==> src/rtl/shift_pkg.sv <==
// Shared types for the shift pipeline: op encoding and its width.
package shift_pkg;

  localparam int OP_W = 2;

  typedef enum logic [OP_W-1:0] {
    SLL = 2'b00,
    SRL = 2'b01,
    SRA = 2'b10,
    ROR = 2'b11
  } shift_op_t;

endpackage

==> src/rtl/shift_stage.sv <==
// Combinational group of right-shift levels LO..HI-1 (HI exclusive).
// Wrap muxing exists only when SHIFT_PIPE_ROTATE_EN is defined.
module shift_stage #(
  parameter int WIDTH = 32,
  parameter int DEPTH = $clog2(WIDTH),
  parameter int LO    = 0,
  parameter int HI    = 1
) (
  input  logic [WIDTH-1:0] data_i,
  input  logic [DEPTH-1:0] b_i,
  input  logic             fill_i,
`ifdef SHIFT_PIPE_ROTATE_EN
  input  logic             rot_i,
`endif
  output logic [WIDTH-1:0] data_o
);

  logic [WIDTH-1:0] lvl [LO:HI];
  logic             unused_b;

  assign lvl[LO]  = data_i;
  assign unused_b = ^b_i;

  for (genvar j = LO; j < HI; j++) begin : g_lvl
    localparam int SH = 1 << j;
    logic [WIDTH-1:0] shifted;

    for (genvar i = 0; i < WIDTH; i++) begin : g_bit
      localparam int SRC = (i + SH) % WIDTH;
      if (i + SH < WIDTH) begin : g_in
        assign shifted[i] = lvl[j][SRC];
      end else begin : g_edge
`ifdef SHIFT_PIPE_ROTATE_EN
        assign shifted[i] = rot_i ? lvl[j][SRC] : fill_i;
`else
        assign shifted[i] = fill_i;
`endif
      end
    end

    assign lvl[j+1] = b_i[j] ? shifted : lvl[j];
  end

  assign data_o = lvl[HI];

endmodule

==> src/rtl/shift_pipe.sv <==
// Pipelined barrel shifter (SLL/SRL/SRA/ROR) with valid/ready handshake and tag.
// Define SHIFT_PIPE_ROTATE_EN to make op 11 rotate right; otherwise it acts as SRL.
module shift_pipe
  import shift_pkg::*;
#(
  parameter int WIDTH  = 32,
  parameter int DEPTH  = $clog2(WIDTH),
  parameter int STAGES = 2,
  parameter int TAG_W  = 4
) (
  input  logic             clk,
  input  logic             rst,
  input  logic             flush,
  input  logic             in_valid,
  output logic             in_ready,
  input  logic [WIDTH-1:0] in_a,
  input  logic [DEPTH-1:0] in_b,
  input  logic [OP_W-1:0]  in_op,
  input  logic [TAG_W-1:0] in_tag,
  output logic             out_valid,
  input  logic             out_ready,
  output logic [WIDTH-1:0] out_data,
  output logic [TAG_W-1:0] out_tag
);

  localparam int LAST = STAGES - 1;

  logic [STAGES-1:0] valid_q, valid_d, fill_q, fill_d, rev_q, rev_d, load;
  logic [WIDTH-1:0]  data_q [STAGES];
  logic [WIDTH-1:0]  data_d [STAGES];
  logic [DEPTH-1:0]  b_q    [STAGES];
  logic [DEPTH-1:0]  b_d    [STAGES];
  shift_op_t         op_q   [STAGES];
  shift_op_t         op_d   [STAGES];
  logic [TAG_W-1:0]  tag_q  [STAGES];
  logic [TAG_W-1:0]  tag_d  [STAGES];

  logic [STAGES-1:0] stg_valid, stg_fill, stg_rev;
  logic [WIDTH-1:0]  stg_data [STAGES];
  logic [WIDTH-1:0]  stg_res  [STAGES];
  logic [DEPTH-1:0]  stg_b    [STAGES];
  shift_op_t         stg_op   [STAGES];
  logic [TAG_W-1:0]  stg_tag  [STAGES];

  shift_op_t        op_in;
  logic [WIDTH-1:0] a_pre;
  logic             unused_tail;

  // Left shifts run through the right-shift datapath on a bit-reversed operand.
  assign op_in = shift_op_t'(in_op);

  always_comb begin
    a_pre = in_a;
    if (op_in == SLL) begin
      for (int i = 0; i < WIDTH; i++) a_pre[i] = in_a[WIDTH-1-i];
    end
  end

  for (genvar s = 0; s < STAGES; s++) begin : g_stage
    if (s == 0) begin : g_head
      assign stg_valid[s] = in_valid && in_ready;
      assign stg_data[s]  = a_pre;
      assign stg_b[s]     = in_b;
      assign stg_op[s]    = op_in;
      assign stg_fill[s]  = (op_in == SRA) && in_a[WIDTH-1];
      assign stg_rev[s]   = (op_in == SLL);
      assign stg_tag[s]   = in_tag;
    end else begin : g_body
      assign stg_valid[s] = valid_q[s-1];
      assign stg_data[s]  = data_q[s-1];
      assign stg_b[s]     = b_q[s-1];
      assign stg_op[s]    = op_q[s-1];
      assign stg_fill[s]  = fill_q[s-1];
      assign stg_rev[s]   = rev_q[s-1];
      assign stg_tag[s]   = tag_q[s-1];
    end

    shift_stage #(
      .WIDTH (WIDTH),
      .DEPTH (DEPTH),
      .LO    (s * DEPTH / STAGES),
      .HI    ((s + 1) * DEPTH / STAGES)
    ) u_stage (
      .data_i (stg_data[s]),
      .b_i    (stg_b[s]),
      .fill_i (stg_fill[s]),
`ifdef SHIFT_PIPE_ROTATE_EN
      .rot_i  (stg_op[s] == ROR),
`endif
      .data_o (stg_res[s])
    );
  end

  // Stage k may load unless it and every stage after it are full while out_ready is low.
  always_comb begin
    logic full_tail;
    full_tail = 1'b1;
    load      = '0;
    for (int k = 0; k < STAGES; k++) begin
      full_tail = 1'b1;
      for (int m = k; m < STAGES; m++) full_tail = full_tail & valid_q[m];
      load[k] = out_ready || !full_tail;
    end
  end

  assign in_ready = load[0] && !flush && !rst;

  always_comb begin
    valid_d = valid_q;
    fill_d  = fill_q;
    rev_d   = rev_q;
    data_d  = data_q;
    b_d     = b_q;
    op_d    = op_q;
    tag_d   = tag_q;
    for (int k = 0; k < STAGES; k++) begin
      if (load[k]) begin
        valid_d[k] = stg_valid[k];
        data_d[k]  = stg_res[k];
        b_d[k]     = stg_b[k];
        op_d[k]    = stg_op[k];
        fill_d[k]  = stg_fill[k];
        rev_d[k]   = stg_rev[k];
        tag_d[k]   = stg_tag[k];
      end
    end
    if (flush) valid_d = '0;
  end

  always_ff @(posedge clk) begin
    if (rst) begin
      valid_q <= '0;
      fill_q  <= '0;
      rev_q   <= '0;
      for (int k = 0; k < STAGES; k++) begin
        data_q[k] <= '0;
        b_q[k]    <= '0;
        op_q[k]   <= SLL;
        tag_q[k]  <= '0;
      end
    end else begin
      valid_q <= valid_d;
      fill_q  <= fill_d;
      rev_q   <= rev_d;
      data_q  <= data_d;
      b_q     <= b_d;
      op_q    <= op_d;
      tag_q   <= tag_d;
    end
  end

  always_comb begin
    out_data = data_q[LAST];
    if (rev_q[LAST]) begin
      for (int i = 0; i < WIDTH; i++) out_data[i] = data_q[LAST][WIDTH-1-i];
    end
  end

  assign out_valid   = valid_q[LAST];
  assign out_tag     = tag_q[LAST];
  assign unused_tail = ^{b_q[LAST], op_q[LAST], fill_q[LAST]};

endmodule

==> config.mk <==
export PLATFORM = ihp-sg13g2
export DESIGN_NAME = shift_pipe
export DESIGN_NICKNAME = d
export VERILOG_FILES = /design/src/rtl/shift_pkg.sv /design/src/rtl/shift_stage.sv /design/src/rtl/shift_pipe.sv
export SDC_FILE = /design/constraint.sdc
export NUM_CORES = 1
export LEC_CHECK = 0
export BUFFER_PORTS_ARGS = -buffer_cell sg13g2_buf_2
export CAP_MARGIN = 20
export CORE_ASPECT_RATIO = 1.2
export CORE_UTILIZATION = 45
export DETAILED_ROUTE_END_ITERATION = 10
export PLACE_DENSITY = 0.62
export SLEW_MARGIN = 20
export SYNTH_ARGS = -nofsm -noshare
export SYNTH_HDL_FRONTEND = slang
export SYNTH_SLANG_ARGS = --single-unit
==> constraint.sdc <==
create_clock -name clk -period 1.9 [get_ports clk]
set_input_delay 0.475 -clock clk [delete_from_list [all_inputs] [get_ports clk]]
set_output_delay 0.475 -clock clk [all_outputs]
set_load 0.02 [all_outputs]
==> results of run 1 <==
==> synth_stat cells, drive strengths merged (5+ instances only) <==
master,instances,area share [%]
nand3,9,0.81
mux4,33,12
dfrbpq,80,39
inv,6,0.36
mux2,49,8.8
a221oi,22,3.2
nor2,61,4.4
nand2b,26,2.3
o21ai,70,6.3
a21oi,79,7.1
buf,61,6.8
nor3,38,3.4
or2,5,0.45
nand2,57,4.1
==> how the worst max path moves through the flow <==
stage	start	to	slack [ns]	depth (start not counted)
2_1_floorplan	out_ready	in_ready	0.38	6
3_3_place_gp	out_ready	in_ready	0.40	5
3_5_place_dp	in_op[0]	data_q[36]	0.37	8
4_1_cts	rev_q[1]	out_data[25]	0.26	4
5_1_grt	rev_q[1]	out_data[25]	0.20	4
6_report	rev_q[1]	out_data[5]	0.30	4
==> flip-flops by register name, summed over array words and instances (netlist names) <==
name / cells
rev_q: 2
valid_q: 2
out_tag: 4
stg_tag: 4
data_q: 64
fill_q: 1
b_q: 3
==> layout by cell type (no fill, tap or decap), drive strengths merged <==
cell / Yosys / routed
and3: 2 / 2
mux4: 33 / 33
nand3: 9 / 9
inv: 6 / 6
a21oi: 79 / 79
and2: 2 / 2
nor2: 61 / 61
nor2b: 1 / 1
mux2: 49 / 49
a221oi: 22 / 22
tiehi: 1 / 80
o21ai: 70 / 70
nand2b: 26 / 26
nor3: 38 / 38
nand3b: 2 / 2
dfrbpq: 80 / 80
or2: 5 / 5
nand2: 57 / 57
buf: 61 / 187
==> where the power goes <==
part / internal (mW) / switching [mW] / total [mW]
Sequential: 2.42 / 0.0830 / 2.50
Clock: 1.26 / 0.534 / 1.79
Combinational: 0.304 / 0.321 / 0.625
Total: 3.98 / 0.938 / 4.92
==> worst reg2reg max path: cells and delay by family (launching register included) <==
family / cells / stage delay (ns)
compound gates: 1 / 0.12
buf+inv: 2 / 0.46
flops: 1 / 0.29
simple gates: 1 / 0.06
mux: 1 / 0.30
==> logic make-up after synthesis <==
logic type      Yosys count  synth area share, %
simple gates            203                 16.3
compound gates          171                 16.5
mux                      82                 21.2
flops                    80                 38.7
buf+inv                  67                 7.15
other cells               1               0.0717
==> final cells by class <==
| class | instances | area, um2 |
|---|---|---|
| Sequential cell | 80 | 3920 |
| Fill cell | 1248 | 9940 |
| Tie cell | 80 | 581 |
| Multi-Input combinational cell | 456 | 5470 |
| Inverter | 6 | 36.3 |
| Clock buffer | 17 | 749 |
| Timing Repair Buffer | 170 | 1460 |
==> per-stage QoR <==
step	hold WS, ns	util (%)
final	0.292	55.1
after global routing	0.301	55.1
after CTS	0.296	55.1
after detailed placement	0.288	51.7
after global placement	0.283	51.7
after floorplan	0.271	-
==> per-layer routing <==
metal	wire length (um)	vias up	part of all wire, %
Metal2	11300	2290	54
Metal4	976	0	4.6
Metal3	8810	163	42
Metal5	0	-	0
Metal1	-	2621	-
==> results.txt, run 1 <==
----------------------------------------------------
[Placed design]
  Final weighted congestion in routability-driven placement ... 0.580
  Count of input and output buffers ... between 80 and 90
  Place WS ... approximately 0.37 ns
  Area post-placement ... between 10,000 and 15,000 um2
  Cells after DPL ... approximately 800
  HPWL after detailed placement ... between 15 and 20 mm

[GRT]
  Total Routing Usage GR ... between 8 and 9%
  Busiest grt layer ... Metal2
  Largest net degree at the start of global routing ... 17
  Fraction of Metal2 tracks used by global routing ... around 22%
  Initial antenna violation count ... 0
  Number of global-route vias before repair ... roughly 5.1k
  Wire length of the first global-routing pass ... ~33 mm
  Grt total ovfl ... 0
  Metal4 track demand over resource in global routing ... 0.562%
  Metal3 capacity usage during global routing ... 12.4%

[Die]
  Ports ... 86
  Die footprint ... 34,300 um2
  Std-Cell Core Area ... ~22,000 um2
  Number of tapcells ... 0
  Initial cell density of the core ... between 40% and 50%
  Total number of placement rows ... 43
  Horizontal die dimension ... about 170 um
  Vertical die dimension ... between 150 and 200 um

[Critical path]
  Critical-path top delay cell ... sg13g2_dfrbpq_1
  Critical Path Start Type ... flip-flop
  Crit path top cell by count ... sg13g2_buf_2
  Worst path top cell family by delay ... buffers and inverters
  Chain of cells forming the critical path ... buf_8, buf_2, mux2_1, buf_2
  Crit-path max cell delay ... between 0.2 and 0.3 ns
  Required time reported for the critical path endpoint ... about 1.4 ns
  Startpoint of the lowest-slack register-to-register path ... b_q[7]
  Crit end category ... output port
  Top fanout value on the critical path ... 8
  Crit Path Category ... flip-flop to output port
  Endpoint arrival time on the critical path ... about 1.1 ns
  Terminus of the critical flop-to-flop path ... data_q[19]
  Number of buffer and inverter instances along the worst setup path ... 3
  Depth of the worst register-to-register path ... 5
  Slack of the worst reg-to-reg path ... about 0.56 ns

[Clocking]
  PostCTS Resize Cnt ... 0
  Post-CTS Setup Repair Bufs ... 0
  Number of levels the H-tree was split into ... 4
  Hold_buf cts ... 0
  Clock slew at reported path FFs ... roughly 0.030 ns
  Longest Clk Path Bufs ... 2
  Root buffer cell ... sg13g2_buf_8
  Clock tree from TritonCTS ... done
  Worst-skew pair later-pin latency ... ~0.3 ns
  Sink Count ... 80
  Number of clock buffers inserted by TritonCTS ... 17

[Power]
  Pleak ... between 600 and 700 nW
  Power per cell area ... about 400 nW/um2
  Overall Power ... between 4 and 5 mW
  Maximum VDD drop ... between 5000 and 6000 uV

[Logic synthesis]
  Most used DFF post-synth ... sg13g2_dfrbpq_1
  Mapped Area ... between 10,000 and 15,000 um2
  Post-synthesis instance total ... about 600
  Warning count from the yosys run ... 1
  Flip-flop and latch count after synthesis ... 80
  Number of different library cells in the post-synthesis netlist ... 24
  Post-synthesis sequential area ratio ... between 30% and 40%
  Avg Inst Size Synth ... 16.8 um2

[Timing]
  Shortest clock period the worst path allows after layout ... around 1.6 ns
  Max-fanout violation count ... 1
  Count of final hold-check violations ... 0
  Post-route clock skew ... 0.00302 ns
  Final-report setup violation count ... 0
  Final-layout setup total negative slack ... 0 ns
  Number of pins exceeding their max-slew limit in the final report ... 0
  Achievable Freq ... around 620 MHz
  Share of the clock period used by the worst path after layout ... between 80% and 90%
  Slew at the pin closest to its max-slew limit ... 0.269 ns
  RSZ-0062 raised after global routing ... no
  Max_slew headroom ... around nine tenths
  Worst setup slack after layout ... between 0.2 and 0.3 ns

[Hold path]
  Source of the worst hold timing path ... out_tag[0]
  Tightest Hold Check Type ... flip-flop to flip-flop
  Worst hold path endpoint ... out_tag[0]
  Number of cells traversed by the worst hold path ... 2

[Detailed routing]
  DRC marker count from the first detailed-route iteration ... roughly 280
  Wire length per cell after detailed routing ... between 20 and 30 um
  Router iterations before antenna repair ... 5
  Vias after detailed routing ... 5,074
  Total wire length after detailed routing ... about 21 mm
  Remaining DRCs ... 0
  Final ANT Viol Nets ... 0
  Vias/cell ... about 6.3

[Cells and area]
  Filler-free cell count of the finished design ... between 800 and 900
  Final design area excluding fillers ... between 10,000 and 15,000 um2
  Final antenna diode count ... 0
  Share of layout cells above drive strength 1 ... between 10% and 20%
  Synth-to-Final Area Change ... 20.7%
  Post-layout net count ... roughly 860

[Status]
  Status ... finished with violations
  Violated checks ... max-fanout violations

[Run]
  Max-Cap Viols ... 0

----------------------------------------------------
No activity file was read; power rests on OpenSTA's default activity.
==> run 2: changes to the inputs <==
- clock period: 1.9 -> 1.62 ns (I/O delays scaled with it)
==> run 2 against run 1 <==
Die area is the same. Combinational power grew 18%. Sequential power grew 18%. Cell area grew 0.46%. Power grew 17%. Largest cell class unchanged. Final cell count grew 0.37%. The flow still finishes with violations (max-fanout violations). Clock-buffer cell count is the same.
==> results.txt, run 2 (synthesized netlist as in run 1, its figures left out) <==
----------------------------------------------------
[Clocking]
  Root buffer cell ... sg13g2_buf_8
  Sink Count ... 80
  Clock tree from TritonCTS ... done
  Number of clock buffers inserted by TritonCTS ... 17
  Clock slew at reported path FFs ... about 0.03 ns
  Longest Clk Path Bufs ... 2
  Post-CTS Setup Repair Bufs ... 0
  Worst-skew pair later-pin latency ... approximately 0.30 ns
  Number of levels the H-tree was split into ... 4

[Timing]
  Final-report setup violation count ... 0
  Final-layout setup total negative slack ... 0 ns
  Max-fanout violation count ... 1
  Achievable Freq ... just under 700 MHz
  Max_slew headroom ... 86.6%
  Slew at the pin closest to its max-slew limit ... approximately 0.34 ns
  RSZ-0062 raised after global routing ... no
  Post-route clock skew ... between 0.007 and 0.008 ns
  Shortest clock period the worst path allows after layout ... 1.46 ns
  Count of final hold-check violations ... 0
  Share of the clock period used by the worst path after layout ... roughly nine tenths
  Number of pins exceeding their max-slew limit in the final report ... 0

[Detailed routing]
  Wire length per cell after detailed routing ... ~27 um
  Vias/cell ... roughly 6.3
  Remaining DRCs ... 0
  Router iterations before antenna repair ... 4
  Vias after detailed routing ... between 5k and 6k
  Final ANT Viol Nets ... 0
  DRC marker count from the first detailed-route iteration ... 332
  Total wire length after detailed routing ... roughly 22 mm

[Placed design]
  Final weighted congestion in routability-driven placement ... 0.596
  HPWL after detailed placement ... approximately 18 mm
  Count of input and output buffers ... 85
  Cells after DPL ... 795

[Critical path]
  Startpoint of the lowest-slack register-to-register path ... b_q[7]
  Crit-path max cell delay ... approximately 0.22 ns
  Chain of cells forming the critical path ... buf_8, buf_2, mux2_1, buf_2
  Depth of the worst register-to-register path ... 5
  Slack of the worst reg-to-reg path ... approximately 0.37 ns
  Launching element of the worst setup path ... rev_q[1]
  Critical Path Start Type ... flip-flop
  Worst path top cell family by delay ... buffers and inverters
  Number of buffer and inverter instances along the worst setup path ... 3
  Endpoint arrival time on the critical path ... 1.05 ns
  Top fanout value on the critical path ... 8
  Required time reported for the critical path endpoint ... approximately 1.2 ns
  Terminus of the critical flop-to-flop path ... data_q[5]
  Crit path top cell by count ... sg13g2_buf_2
  Critical-path top delay cell ... sg13g2_dfrbpq_1
  Crit end category ... output port
  Crit Path Category ... flip-flop to output port

[Cells and area]
  Most frequent cells in the layout ... 97 x sg13g2_buf_2, 80 x sg13g2_dfrbpq_1, 80 x sg13g2_tiehi
  Synth-to-Final Area Change ... 21.2%
  Most common cell after layout, fill and taps aside ... sg13g2_buf_2
  Largest register by flop count ... data_q
  Filler-free cell count of the finished design ... just over 800
  Share of layout cells above drive strength 1 ... around 15%
  Final antenna diode count ... 0
  Post-layout net count ... 862
  Fill cell instance count of the final layout ... 1,264
  Max reg flops ... 64

[Status]
  Violated checks ... max-fanout violations
  Status ... finished with violations

[Hold path]
  Worst hold path endpoint ... valid_q[1]
  Source of the worst hold timing path ... flush
  Number of cells traversed by the worst hold path ... 2
  Tightest Hold Check Type ... input port to flip-flop

[Power]
  Part of the power in registers ... 50.9%
  Pleak ... ~680 nW
  Switching power ... ~1.1 mW
  Switching power as a share of total power ... 19.0%
  Overall Power ... a little under 6 mW
  Part of the total power dissipated in the clock network ... a little over a third
  Maximum VDD drop ... around 6200 uV
  Share of power burned in combinational logic ... between 10% and 20%
  Power per cell area ... 471 nW/um2
  Cell Int Power ... ~4.7 mW

[Die]
  Initial cell density of the core ... 45.7%
  Ports ... 86
  Horizontal die dimension ... around 170 um
  Die footprint ... about 34,000 um2
  Std-Cell Core Area ... between 20,000 and 25,000 um2
  Vertical die dimension ... roughly 200 um
  Number of tapcells ... 0
  Total number of placement rows ... between 40 and 50

[Run]
  Max-Cap Viols ... 0

[GRT]
  Wire length of the first global-routing pass ... 34.3 mm
  Total Routing Usage GR ... under 10%
  Largest net degree at the start of global routing ... 17
  Number of global-route vias before repair ... between 5k and 6k
  Grt total ovfl ... 0
  Initial antenna violation count ... 0

----------------------------------------------------
[run 2: cell types whose count changed in the layout (fill, tap and decap cells not counted), sizes merged]
cell	change
buf	+3
[run 2: final cells by class]
cell class	count	area, um2	share of cell area [%]
clock buffers	17	749	6.11
inverters	6	36.3	0.296
flip-flops and latches	80	3920	31.9
tie cells	80	581	4.73
multi-input cells	456	5470	44.6
repair buffers	173	1510	12.3
[run 2: routing by layer]
metal | routed length, um | global-route usage [%] | part of all wire, % | vias up
Metal5 | 0 | 0 | 0 | -
Metal4 | 950 | 0.575 | 4.4 | 0
Metal3 | 9010 | 12.7 | 41 | 144
Metal2 | 11800 | 22.9 | 54 | 2361
Metal1 | - | - | - | 2628
[run 2: worst max-delay path by stage]
stage	to	slack, ns	depth (start not counted)
4_1_cts	out_data[27]	0.03	4
6_report	out_data[27]	0.16	4
5_1_grt	out_data[15]	0.07	3
3_3_place_gp	data_q[37]	0.26	8
3_5_place_dp	data_q[37]	0.23	8
2_1_floorplan	in_ready	0.24	6
[run 2: power groups by stage]
stage               clock network [mW]  logic (mW)  registers (mW)
floorplan                            0       0.537            2.91
global placement                     0       0.724            2.95
detailed placement                   0       0.735            2.96
CTS                               2.13       0.739            2.94
global route                      2.21       0.815            2.95
finish                            2.10       0.740            2.94
[run 2: metrics by stage]
stage	hold slack [ns]	utilization, %	area, um2	setup slack (ns)
global placement	0.282	52.0	11500	0.260
CTS	0.214	55.4	12300	0.0344
finish	0.243	55.4	12300	0.161
global route	0.225	55.4	12300	0.0677
floorplan	0.271	-	10700	0.235
detailed placement	0.288	52.0	11500	0.235
[run 2: worst reg2reg max path: cells and delay by family, from the launching register on]
family	cells	stage delay, ns
buf+inv	2	0.43
mux	1	0.27
flops	1	0.28
simple gates	2	0.15
[run 2: timing repair]
action                                  CTS  global route
hold buffers                              0             0
endpoints found under the setup margin    0             8
hold endpoints to repair                  0             0
resized for setup                         0             1
==> run 3: changes to the inputs <==
- clock period: 1.62 -> 1.65 ns (I/O delays scaled with it)
==> run 3 against run 2 <==
The run still ends with max-fanout violations unresolved. Register-to-register slack hardly changed. Combinational power shrank 1%. Routed wire length shrank 1.4%. Worst hold slack better by 0.0095 ns. Worst setup slack worse by 0.025 ns. Final cell count is 0.12% lower. Via count up 0.21%. Utilization hardly changed. Flip-flop and latch count unchanged. Global-route usage decreased by 0.16 points. Clock-buffer cell count did not move. Critical endpoint is now out_data[29].
==> results.txt, run 3 (synthesized netlist as in run 1, its figures left out) <==
----------------------------------------------------
[Status]
  Status ... finished with violations
  Violated checks ... max-fanout violations

[Timing]
  Number of pins exceeding their max-slew limit in the final report ... 0
  Max-fanout violation count ... 1
  Share of the clock period used by the worst path after layout ... 91.8%
  Worst setup slack after layout ... approximately 0.14 ns
  Shortest clock period the worst path allows after layout ... 1.51 ns
  Max_slew headroom ... around 86%
  Final-report setup violation count ... 0
  RSZ-0062 raised after global routing ... no
  Slew at the pin closest to its max-slew limit ... about 0.36 ns
  Achievable Freq ... 660 MHz
  Count of final hold-check violations ... 0
  Final-layout setup total negative slack ... 0 ns
  Post-route clock skew ... 0.00997 ns

[Die]
  Vertical die dimension ... 199 um
  Std-Cell Core Area ... 22,200 um2
  Ports ... 86
  Number of tapcells ... 0
  Total number of placement rows ... 43
  Die footprint ... 34,300 um2
  Horizontal die dimension ... around 170 um
  Initial cell density of the core ... 45.7%

[GRT]
  Number of global-route vias before repair ... just over 5k
  Total Routing Usage GR ... 8.61%
  Grt total ovfl ... 0
  Wire length of the first global-routing pass ... between 30 and 40 mm
  Initial antenna violation count ... 0
  Largest net degree at the start of global routing ... 17

[Hold path]
  Tightest Hold Check Type ... input port to flip-flop
  Number of cells traversed by the worst hold path ... 2
  Worst hold path endpoint ... valid_q[1]
  Source of the worst hold timing path ... flush

[Clocking]
  Longest Clk Path Bufs ... 2
  Number of clock buffers inserted by TritonCTS ... 17
  Post-CTS Setup Repair Bufs ... 0
  Root buffer cell ... sg13g2_buf_8
  Number of levels the H-tree was split into ... 4
  Clock tree from TritonCTS ... done
  Hold_buf cts ... 0
  Worst-skew pair later-pin latency ... about 0.3 ns
  Clock slew at reported path FFs ... approximately 0.030 ns
  PostCTS Resize Cnt ... 0
  Sink Count ... 80

[Cells and area]
  Most frequent cells in the layout ... 99 x sg13g2_buf_2, 80 x sg13g2_dfrbpq_1, 80 x sg13g2_tiehi
  Fill cell instance count of the final layout ... about 1.2k
  Final design area excluding fillers ... 12,300 um2
  Max reg flops ... 64
  Area of combinational cells with multiple inputs ... roughly 5500 um2
  Post-layout net count ... approximately 860
  Largest register by flop count ... data_q
  Share of layout cells above drive strength 1 ... approximately 16%
  Most common cell after layout, fill and taps aside ... sg13g2_buf_2
  Storage cell area ... about 4000 um2
  Final antenna diode count ... 0
  Synth-to-Final Area Change ... 21.3%

[Detailed routing]
  Vias after detailed routing ... 5,144
  Remaining DRCs ... 0
  DRC marker count from the first detailed-route iteration ... 360
  Final ANT Viol Nets ... 0
  Total wire length after detailed routing ... 21.5 mm
  Router iterations before antenna repair ... 4
  Vias/cell ... about 6.3
  Wire length per cell after detailed routing ... ~27 um

[Critical path]
  Crit Path Category ... flip-flop to output port
  Chain of cells forming the critical path ... buf_1, mux2_1, buf_2
  Crit-path max cell delay ... about 0.28 ns
  Terminus of the critical flop-to-flop path ... data_q[9]
  Startpoint of the lowest-slack register-to-register path ... b_q[7]
  Critical Path Start Type ... flip-flop
  Top fanout value on the critical path ... 7
  Endpoint arrival time on the critical path ... between 1 and 1.5 ns
  Slack of the worst reg-to-reg path ... between 0.3 and 0.4 ns
  Depth of the worst register-to-register path ... 5
  Required time reported for the critical path endpoint ... about 1.2 ns
  Crit end category ... output port
  Critical-path top delay cell ... sg13g2_dfrbpq_1

[Run]
  Max-Cap Viols ... 0

[Placed design]
  Count of input and output buffers ... between 80 and 90
  Final weighted congestion in routability-driven placement ... 0.555
  HPWL after detailed placement ... roughly 18 mm
  Area post-placement ... ~12,000 um2
  Place WS ... 0.194 ns

[Power]
  Overall Power ... around 5.7 mW
  Pleak ... approximately 700 nW
  Maximum VDD drop ... ~8900 uV
  Power per cell area ... roughly 460 nW/um2

----------------------------------------------------
[run 3: cell count changes in the layout (fill, tap and decap cells not counted)]
cell	before	now
sg13g2_buf_2	97	99
sg13g2_buf_4	0	1
sg13g2_buf_1	71	67
[run 3: area by class of cell]
class	instances	area share [%]
clock buffer	17	6.11
sequential	80	31.9
tie	80	4.73
multi-input combinational	456	44.6
timing repair buffer	172	12.4
inverter	6	0.296
[run 3: how the worst max path moves through the flow]
| stage | startpoint | endpoint |
|---|---|---|
| floorplan | out_ready | in_ready |
| global placement | in_op[0] | data_q[37] |
| detailed placement | in_op[0] | data_q[37] |
| CTS | rev_q[1] | out_data[15] |
| global route | rev_q[1] | out_data[15] |
| finish | rev_q[1] | out_data[29] |
[run 3: power by group]
part	switching, mW	total [mW]	internal, mW
clock network	0.607	2.06	1.45
registers	0.0934	2.88	2.79
logic	0.376	0.730	0.354
[run 3: critical path: cells and delay by family (launching register included)]
kind | cells | cell delay, ns
buffers and inverters | 2 | 0.32
flip-flops | 1 | 0.28
multiplexers | 1 | 0.21
[run 3: per-stage QoR]
step,hold WS [ns],utilization [%],instances
2_1_floorplan,0.271,-,683
3_3_place_gp,0.286,52.0,793
3_5_place_dp,0.288,52.0,794
4_1_cts,0.226,55.4,811
5_1_grt,0.236,55.4,811
6_report,0.252,55.4,811
[run 3: layer usage]
layer	wire length (um)	GRT usage, %	share of wire, %	up-vias
Metal5	0	0	0	-
Metal4	852	0.262	4.0	0
Metal3	8930	12.5	42	152
Metal2	11700	22.8	55	2369
Metal1	-	-	-	2623
